**src/rtl/wb_stage_regfile_pkg.sv**
```systemverilog
// Shared definitions for the writeback stage and its register file:
// default widths, register-file geometry, writeback-select encoding and
// the select-priority helper.
package wb_stage_regfile_pkg;

    localparam int unsigned DATA_W_DFLT    = 32;
    localparam int unsigned INSTRET_W_DFLT = 64;
    localparam int unsigned REG_NUM        = 32;
    localparam int unsigned ADDR_W         = 5;

    localparam logic [ADDR_W-1:0] X0 = 5'd0;

    // Writeback source selection
    typedef enum logic [2:0] {
        SEL_LINK  = 3'd0,   // PC+4 for jal/jalr
        SEL_LUI   = 3'd1,   // immediate
        SEL_AUIPC = 3'd2,   // PC+imm
        SEL_LOAD  = 3'd3,   // load data
        SEL_ALU   = 3'd4    // ALU result
    } wb_sel_e;

    // MEM/WB control bundle
    typedef struct packed {
        logic jal;
        logic jalr;
        logic lui;
        logic u_type;
        logic mem_to_reg;
        logic reg_write;
        logic valid;
    } wb_ctrl_t;

    // Fixed-priority source select; overlapping controls resolve silently.
    function automatic wb_sel_e wb_sel_f(input wb_ctrl_t c);
        wb_sel_e sel;
        if (c.jal || c.jalr)   sel = SEL_LINK;
        else if (c.lui)        sel = SEL_LUI;
        else if (c.u_type)     sel = SEL_AUIPC;
        else if (c.mem_to_reg) sel = SEL_LOAD;
        else                   sel = SEL_ALU;
        return sel;
    endfunction

endpackage

```
**src/rtl/wb_stage_regfile_if.sv**
```systemverilog
// MEM/WB-to-writeback bus plus the ID read ports and forwarding outputs.
// master: pipeline side (drives MEM/WB fields and read addresses)
// slave : writeback stage (drives read data, wb result, instret)
interface wb_stage_regfile_if
    import wb_stage_regfile_pkg::*;
#(
    parameter int unsigned DATA_W    = DATA_W_DFLT,
    parameter int unsigned INSTRET_W = INSTRET_W_DFLT
);
    logic [DATA_W-1:0]    ALU_result_wb_i;
    logic [DATA_W-1:0]    pc_jump_wb_i;
    logic [DATA_W-1:0]    loaddata_wb_i;
    logic [DATA_W-1:0]    imme_wb_i;
    logic [DATA_W-1:0]    pc_order_wb_i;
    logic [ADDR_W-1:0]    Rd_wb_i;
    logic                 jal_wb_i;
    logic                 jalr_wb_i;
    logic                 lui_wb_i;
    logic                 U_type_wb_i;
    logic                 MemtoReg_wb_i;
    logic                 RegWrite_wb_i;
    logic                 valid_wb_i;
    logic [ADDR_W-1:0]    rs1_addr_i;
    logic [ADDR_W-1:0]    rs2_addr_i;
    logic [DATA_W-1:0]    rs1_data_o;
    logic [DATA_W-1:0]    rs2_data_o;
    logic [DATA_W-1:0]    wb_data_o;
    logic [ADDR_W-1:0]    wb_rd_o;
    logic                 wb_we_o;
    logic [INSTRET_W-1:0] instret_o;

    modport master (
        output ALU_result_wb_i, pc_jump_wb_i, loaddata_wb_i, imme_wb_i,
               pc_order_wb_i, Rd_wb_i, jal_wb_i, jalr_wb_i, lui_wb_i,
               U_type_wb_i, MemtoReg_wb_i, RegWrite_wb_i, valid_wb_i,
               rs1_addr_i, rs2_addr_i,
        input  rs1_data_o, rs2_data_o, wb_data_o, wb_rd_o, wb_we_o, instret_o
    );

    modport slave (
        input  ALU_result_wb_i, pc_jump_wb_i, loaddata_wb_i, imme_wb_i,
               pc_order_wb_i, Rd_wb_i, jal_wb_i, jalr_wb_i, lui_wb_i,
               U_type_wb_i, MemtoReg_wb_i, RegWrite_wb_i, valid_wb_i,
               rs1_addr_i, rs2_addr_i,
        output rs1_data_o, rs2_data_o, wb_data_o, wb_rd_o, wb_we_o, instret_o
    );

endinterface

```
**src/rtl/wb_stage_regfile_regfile_2r1w.sv**
```systemverilog
// 31-word integer register file (x1..x31), one write port, two
// combinational read ports with x0-as-zero and write-through bypass.
// Ports: clk, rst (async active-low), we_i/waddr_i/wdata_i write port,
//        raddr1_i/raddr2_i read addresses, rdata1_o/rdata2_o read data.
module regfile_2r1w
    import wb_stage_regfile_pkg::*;
#(
    parameter int unsigned DATA_W = DATA_W_DFLT
) (
    input  logic              clk,
    input  logic              rst,
    input  logic              we_i,
    input  logic [ADDR_W-1:0] waddr_i,
    input  logic [DATA_W-1:0] wdata_i,
    input  logic [ADDR_W-1:0] raddr1_i,
    input  logic [ADDR_W-1:0] raddr2_i,
    output logic [DATA_W-1:0] rdata1_o,
    output logic [DATA_W-1:0] rdata2_o
);

    // x0 has no storage; we_i is never asserted for address 0
    logic [DATA_W-1:0] regs_q [1:REG_NUM-1];

    // Storage update
    always_ff @(posedge clk or negedge rst) begin
        if (!rst) begin
            for (int unsigned i = 1; i < REG_NUM; i++) begin
                regs_q[i] <= '0;
            end
        end else if (we_i) begin
            regs_q[waddr_i] <= wdata_i;
        end
    end

    // Read port 1: zero, bypass, then array
    always_comb begin
        rdata1_o = '0;
        if (raddr1_i == X0)                        rdata1_o = '0;
        else if (we_i && (raddr1_i == waddr_i))    rdata1_o = wdata_i;
        else                                       rdata1_o = regs_q[raddr1_i];
    end

    // Read port 2: zero, bypass, then array
    always_comb begin
        rdata2_o = '0;
        if (raddr2_i == X0)                        rdata2_o = '0;
        else if (we_i && (raddr2_i == waddr_i))    rdata2_o = wdata_i;
        else                                       rdata2_o = regs_q[raddr2_i];
    end

endmodule

```
**src/rtl/wb_stage_regfile.sv**
```systemverilog
// RV32I writeback stage: selects the writeback value, gates the register
// write, hosts the architectural register file and the retired-instruction
// counter.
// Ports: clk, rst (async active-low), bus (slave modport) carrying the
//        MEM/WB fields, ID read ports, wb_data/wb_rd/wb_we forwarding
//        outputs and the registered instret count.
module wb_stage_regfile
    import wb_stage_regfile_pkg::*;
#(
    parameter int unsigned DATA_W    = DATA_W_DFLT,
    parameter int unsigned INSTRET_W = INSTRET_W_DFLT
) (
    input  logic                clk,
    input  logic                rst,
    wb_stage_regfile_if.slave   bus
);

    wb_ctrl_t             ctrl_c;
    wb_sel_e              sel_c;
    logic [DATA_W-1:0]    wb_data_c;
    logic                 wb_we_c;
    logic [INSTRET_W-1:0] instret_q;
    logic [INSTRET_W-1:0] instret_d;

    assign ctrl_c = '{
        jal:        bus.jal_wb_i,
        jalr:       bus.jalr_wb_i,
        lui:        bus.lui_wb_i,
        u_type:     bus.U_type_wb_i,
        mem_to_reg: bus.MemtoReg_wb_i,
        reg_write:  bus.RegWrite_wb_i,
        valid:      bus.valid_wb_i
    };

    assign sel_c = wb_sel_f(ctrl_c);

    // Writeback value mux
    always_comb begin
        wb_data_c = bus.ALU_result_wb_i;
        case (sel_c)
            SEL_LINK:  wb_data_c = bus.pc_order_wb_i;
            SEL_LUI:   wb_data_c = bus.imme_wb_i;
            SEL_AUIPC: wb_data_c = bus.pc_jump_wb_i;
            SEL_LOAD:  wb_data_c = bus.loaddata_wb_i;
            SEL_ALU:   wb_data_c = bus.ALU_result_wb_i;
            default:   wb_data_c = bus.ALU_result_wb_i;
        endcase
    end

    // Bubbles and x0 targets never write
    assign wb_we_c = ctrl_c.reg_write & ctrl_c.valid & (bus.Rd_wb_i != X0);

    // Every valid instruction retires, including stores and branches
    always_comb begin
        instret_d = instret_q;
        if (ctrl_c.valid) instret_d = instret_q + INSTRET_W'(1);
    end

    always_ff @(posedge clk or negedge rst) begin
        if (!rst) instret_q <= '0;
        else      instret_q <= instret_d;
    end

    regfile_2r1w #(
        .DATA_W (DATA_W)
    ) u_regfile (
        .clk      (clk),
        .rst      (rst),
        .we_i     (wb_we_c),
        .waddr_i  (bus.Rd_wb_i),
        .wdata_i  (wb_data_c),
        .raddr1_i (bus.rs1_addr_i),
        .raddr2_i (bus.rs2_addr_i),
        .rdata1_o (bus.rs1_data_o),
        .rdata2_o (bus.rs2_data_o)
    );

    assign bus.wb_data_o = wb_data_c;
    assign bus.wb_rd_o   = bus.Rd_wb_i;
    assign bus.wb_we_o   = wb_we_c;
    assign bus.instret_o = instret_q;

endmodule

```
**src/flat_wrapper.sv**
```systemverilog
// flat-port wrapper written by rule: the top's interface ports become plain ports
module wb_stage_regfile_flat import wb_stage_regfile_pkg::*;
#(
    parameter int unsigned DATA_W    = DATA_W_DFLT,
    parameter int unsigned INSTRET_W = INSTRET_W_DFLT
)
  (clk, rst, bus_ALU_result_wb_i, bus_pc_jump_wb_i, bus_loaddata_wb_i, bus_imme_wb_i, bus_pc_order_wb_i, bus_Rd_wb_i, bus_jal_wb_i, bus_jalr_wb_i, bus_lui_wb_i, bus_U_type_wb_i, bus_MemtoReg_wb_i, bus_RegWrite_wb_i, bus_valid_wb_i, bus_rs1_addr_i, bus_rs2_addr_i, bus_rs1_data_o, bus_rs2_data_o, bus_wb_data_o, bus_wb_rd_o, bus_wb_we_o, bus_instret_o);
  wb_stage_regfile_if #(.DATA_W(DATA_W), .INSTRET_W(INSTRET_W)) bus_i ();
  input  logic clk;
  input  logic rst;
  input wire logic [$bits(bus_i.ALU_result_wb_i)-1:0] bus_ALU_result_wb_i;
  input wire logic [$bits(bus_i.pc_jump_wb_i)-1:0] bus_pc_jump_wb_i;
  input wire logic [$bits(bus_i.loaddata_wb_i)-1:0] bus_loaddata_wb_i;
  input wire logic [$bits(bus_i.imme_wb_i)-1:0] bus_imme_wb_i;
  input wire logic [$bits(bus_i.pc_order_wb_i)-1:0] bus_pc_order_wb_i;
  input wire logic [$bits(bus_i.Rd_wb_i)-1:0] bus_Rd_wb_i;
  input wire logic [$bits(bus_i.jal_wb_i)-1:0] bus_jal_wb_i;
  input wire logic [$bits(bus_i.jalr_wb_i)-1:0] bus_jalr_wb_i;
  input wire logic [$bits(bus_i.lui_wb_i)-1:0] bus_lui_wb_i;
  input wire logic [$bits(bus_i.U_type_wb_i)-1:0] bus_U_type_wb_i;
  input wire logic [$bits(bus_i.MemtoReg_wb_i)-1:0] bus_MemtoReg_wb_i;
  input wire logic [$bits(bus_i.RegWrite_wb_i)-1:0] bus_RegWrite_wb_i;
  input wire logic [$bits(bus_i.valid_wb_i)-1:0] bus_valid_wb_i;
  input wire logic [$bits(bus_i.rs1_addr_i)-1:0] bus_rs1_addr_i;
  input wire logic [$bits(bus_i.rs2_addr_i)-1:0] bus_rs2_addr_i;
  output wire logic [$bits(bus_i.rs1_data_o)-1:0] bus_rs1_data_o;
  output wire logic [$bits(bus_i.rs2_data_o)-1:0] bus_rs2_data_o;
  output wire logic [$bits(bus_i.wb_data_o)-1:0] bus_wb_data_o;
  output wire logic [$bits(bus_i.wb_rd_o)-1:0] bus_wb_rd_o;
  output wire logic [$bits(bus_i.wb_we_o)-1:0] bus_wb_we_o;
  output wire logic [$bits(bus_i.instret_o)-1:0] bus_instret_o;
  assign bus_i.ALU_result_wb_i = bus_ALU_result_wb_i;
  assign bus_i.pc_jump_wb_i = bus_pc_jump_wb_i;
  assign bus_i.loaddata_wb_i = bus_loaddata_wb_i;
  assign bus_i.imme_wb_i = bus_imme_wb_i;
  assign bus_i.pc_order_wb_i = bus_pc_order_wb_i;
  assign bus_i.Rd_wb_i = bus_Rd_wb_i;
  assign bus_i.jal_wb_i = bus_jal_wb_i;
  assign bus_i.jalr_wb_i = bus_jalr_wb_i;
  assign bus_i.lui_wb_i = bus_lui_wb_i;
  assign bus_i.U_type_wb_i = bus_U_type_wb_i;
  assign bus_i.MemtoReg_wb_i = bus_MemtoReg_wb_i;
  assign bus_i.RegWrite_wb_i = bus_RegWrite_wb_i;
  assign bus_i.valid_wb_i = bus_valid_wb_i;
  assign bus_i.rs1_addr_i = bus_rs1_addr_i;
  assign bus_i.rs2_addr_i = bus_rs2_addr_i;
  assign bus_rs1_data_o = bus_i.rs1_data_o;
  assign bus_rs2_data_o = bus_i.rs2_data_o;
  assign bus_wb_data_o = bus_i.wb_data_o;
  assign bus_wb_rd_o = bus_i.wb_rd_o;
  assign bus_wb_we_o = bus_i.wb_we_o;
  assign bus_instret_o = bus_i.instret_o;
  wb_stage_regfile #(.DATA_W(DATA_W), .INSTRET_W(INSTRET_W)) u_core (.clk(clk), .rst(rst), .bus(bus_i));
endmodule
```
**config.mk**
```make
export PLATFORM = asap7
export DESIGN_NAME = wb_stage_regfile_flat
export DESIGN_NICKNAME = d
export VERILOG_FILES = /design/src/rtl/wb_stage_regfile_pkg.sv /design/src/rtl/wb_stage_regfile_if.sv /design/src/rtl/wb_stage_regfile_regfile_2r1w.sv /design/src/rtl/wb_stage_regfile.sv /design/src/flat_wrapper.sv
export SDC_FILE = /design/constraint.sdc
export NUM_CORES = 2
export LEC_CHECK = 0
export ABC_AREA = 0
export BUFFER_PORTS_ARGS = -buffer_cell BUFx2_ASAP7_75t_R
export CAP_MARGIN = 20
export CORE_AREA = 1 1 42.9 43.1
export CORNER = TC
export CTS_CLUSTER_SIZE = 25
export DETAILED_ROUTE_END_ITERATION = 8
export DIE_AREA = 0 0 43.9 44.1
export PLACE_DENSITY = 0.87
export SYNTH_ARGS = -nofsm -noshare
export SYNTH_HDL_FRONTEND = slang
export SYNTH_SLANG_ARGS = --single-unit
```
**constraint.sdc**
```tcl
# times in ps, capacitances in fF
create_clock -name clk -period 375 [get_ports clk]
set_input_delay 56.25 -clock clk [delete_from_list [all_inputs] [get_ports clk]]
set_output_delay 56.25 -clock clk [all_outputs]
set_load 0.5 [all_outputs]
```
==> results.toml <==
[global_routing]
grt_pass1_wl_um = 46190
grt_pass1_vias = 73940
m3_usage = 0.3845
grtUsageTotal = 0.1936
grt_busiest_layer = "M2"
use_m2 = 0.4069
gr-total-overflow = 0
gr-usage-m4 = 0.1025
grt_max_degree = 104

[pwr]
power_mw = 9.864
p_leak_nw = 879.0
vdd_drop_max_v = 0.005696
p_per_area_nw_per_um2 = 8730

[floorplan]
rows = 155
dieArea_um2 = 1936
die_y_um = 44.10
die_w_um = 43.90
start_util = 0.5681
coreArea_um2 = 1751
io_pins = 350

[placement]
gp_congestion = 0.6569
place_inst = 9154
placed_area_um2 = 1094
place_worst_setup_slack_ps = -53.40
portBuffers = 349
dp_hpwl_um = 21700

[synth]
ys_warn_count = 1
synth_area_um2 = 995.0
synth_area_per_cell_um2 = 0.1323
ys_seq_elements = 1056
yosysUniqueCellTypes = 27
ys_seq_area_frac = 0.4023
syn-instance-count = 7519

[routing]
wl_m2_um = 7439
avgRoutedWirePerCell_um = 3.488
drt_iter0_drc = 2965
wl_m4_um = 8090
ant_nets = 0
via_per_inst = 9.162
drc_errors = 0
vias = 85850
firstDrtPassIters = 6
wl_m3_um = 15220
wirelength_um = 32680

[sta]
period_minus_slack_ps = 460.4
tightest_slew_ps = 216.6
hold_violations = 0
finalCritPeriodShare = 1.228
finalWorstSetupSlack_ps = -85.36
rsz0062_at_grt = "yes"
fmax_ghz = 2.172
relSlewSlack = 0.3232
holdWs_ps = 6.724
finalMaxSlewViolations = 0
clock_skew_ps = 13.59
setup_viol = 65

[clock_network]
cts.clk_slew.worst_paths_ps = 23
numClockSinks = 1056
clk_path_buf_depth = 3
cts_tree = "built"
clk_latency_ps = 122
numCtsBuffers = 58
htreeDepth = 2
clockRootBuffer = "BUFx8"

[finish]
nets = 9117
multi_input_area_um2 = 515.0
fillers = 7984
drive_gt1_frac = 0.3912
n_antenna_cell = 0
regArea_um2 = 400.3
syn_to_final_growth_pct = 13.56
finalInstanceArea_um2 = 1130
final_cell_count_no_fill = 9370

[setup_path]
rr_worst_depth = 6
cp_num_buf_inv = 1
worstReg2RegEnd = "u_core.bus.instret_o[60]"
reg2reg_slack_ps = 0.6
required_ps = 319
critical_path.top_delay_family = "compound AO/OA/AOI/OAI gates"
cp_max_fo = 3
max_stage_delay_ps = 74
r2r-start = "u_core.bus.instret_o[20]"
path_cells = "NAND2x1, OA211x2, OA21x2, OR4x1, AO32x1, AO21x1, BUFx3"
crit_path_start_kind = "register"
crit_type = "reg2out"
worst_ep_arrival_time_ps = 404
crit_path_end_kind = "primary output"
crit_path_top_delay_cell = "DFFASRHQNx1"

[worst_hold_path]
hold_depth = 4
whs_endpoint = "u_core.bus.instret_o[0]"
min_path_type = "in2reg"
min_from = "bus_valid_wb_i"

[status]
violations = "negative setup slack"
status = "finished, violations left"

[run]
max_cap_violations = 0
-- sequential cells by signal, indices dropped and copies added, names as in the netlist --
| register | flops |
|---|---|
| u_core.u_regfile.regs_q | 992 |
| u_core.bus.instret_o | 64 |
-- cell usage after synthesis, drive strengths merged --
cell type  number  area share
NAND2        1339        0.12
OA21         1326        0.14
DFFASRHQN    1056        0.40
AO21          792       0.070
BUF           774       0.057
OA211         590       0.069
INV           535       0.024
AND2          196       0.017
AO221         160       0.023
NOR2          143       0.013
OR4           107       0.011
OR2            95      0.0084
OR5            78      0.0091
AND3           72      0.0063
XNOR2          69       0.011
AO32           64      0.0075
AOI211         50      0.0088
AO222          32      0.0056
OR3            32      0.0028
OAI21           3     0.00035
AND4            2     0.00021
AND5            2     0.00023
AOI21           1     0.00012
TIEHI           1    0.000044
-- layer usage --
layer	vias to the layer above	part of all wire
M3	11300	0.47
M4	1549	0.25
M2	45020	0.23
M5	136	0.051
M7	-	0.0020
M1	27830	-
M6	18	0.0063
-- stage by stage --
stage | util | setup TNS, ps
after floorplan | - | -65.93
after global placement | 0.6244 | -2528
after detailed placement | 0.6244 | -2544
after CTS | 0.6434 | -4513
after global routing | 0.6452 | -4916
final | 0.6452 | -4308
-- worst min-delay path, stage by stage --
cell,delay [ps]
BUFx2,15
BUFx2,24
BUFx2,23
XNOR2x2,25
-- what timing repair did --
item                                    in CTS  in global routing
setup buffers                               69                 32
pin swaps                                  119                 57
endpoints found under the setup margin      66                 66
hold endpoints to repair                   140                  0
hold buffers                                 6                  0
resized for setup                           78                  8
-- where the power goes --
part	internal, mW	total [mW]	switching, mW	leakage [nW]
Combinational	1.77	3.31	1.54	646
Sequential	3.60	4.01	0.411	196
Clock	1.26	2.54	1.28	37.1
Total	6.63	9.86	3.23	879
-- cell usage in the layout, fill, tap and decap left out, drive strengths merged, types with 107 or more instances in the layout --
master     Yosys  layout
AO221        160     160
BUF          774    1156
INV          535     555
NOR2         143     143
TIEHI          1    1056
OR4          107     107
DFFASRHQN   1056    1056
AO21         792     792
NAND2       1339    1339
OA211        590     590
OA21        1326    1326
AND2         196     196
-- cell families after synthesis --
kind of cell | after synthesis | share of synthesized area
DFF | 1056 | 0.4023
xor gates and xnor gates | 69 | 0.01115
other | 1 | 0.00004396
AOI/OAI and AO/OA | 3018 | 0.3206
and+or+nand+nor | 2066 | 0.1856
buffers and inverters | 1309 | 0.08028
-- layout make-up --
type,instances,share of cell area
Tap cell,388,0.01001
Clock inverter,26,0.003523
Inverter,535,0.02090
Timing Repair Buffer,1073,0.09536
Clock buffer,83,0.01924
Tie cell,1056,0.04088
Sequential cell,1056,0.3543
Multi-Input combinational cell,5153,0.4558
-- worst max-delay path by stage --
| stage | startpoint | endpoint | slack (ps) | cells after the start |
|---|---|---|---|---|
| final | u_core.u_regfile.regs_q[535] | bus_rs2_data_o[23] | -85 | 7 |
| after global routing | u_core.u_regfile.regs_q[518] | bus_rs1_data_o[6] | -92 | 7 |
| after CTS | u_core.u_regfile.regs_q[582] | bus_rs2_data_o[6] | -85 | 7 |
| after detailed placement | bus_rs2_addr_i[1] | bus_rs2_data_o[29] | -53 | 9 |
| after global placement | bus_rs2_addr_i[1] | bus_rs2_data_o[27] | -56 | 9 |
| after floorplan | bus_rs2_addr_i[0] | bus_rs2_data_o[12] | -2 | 9 |
Power figures use the tool's default switching activity.
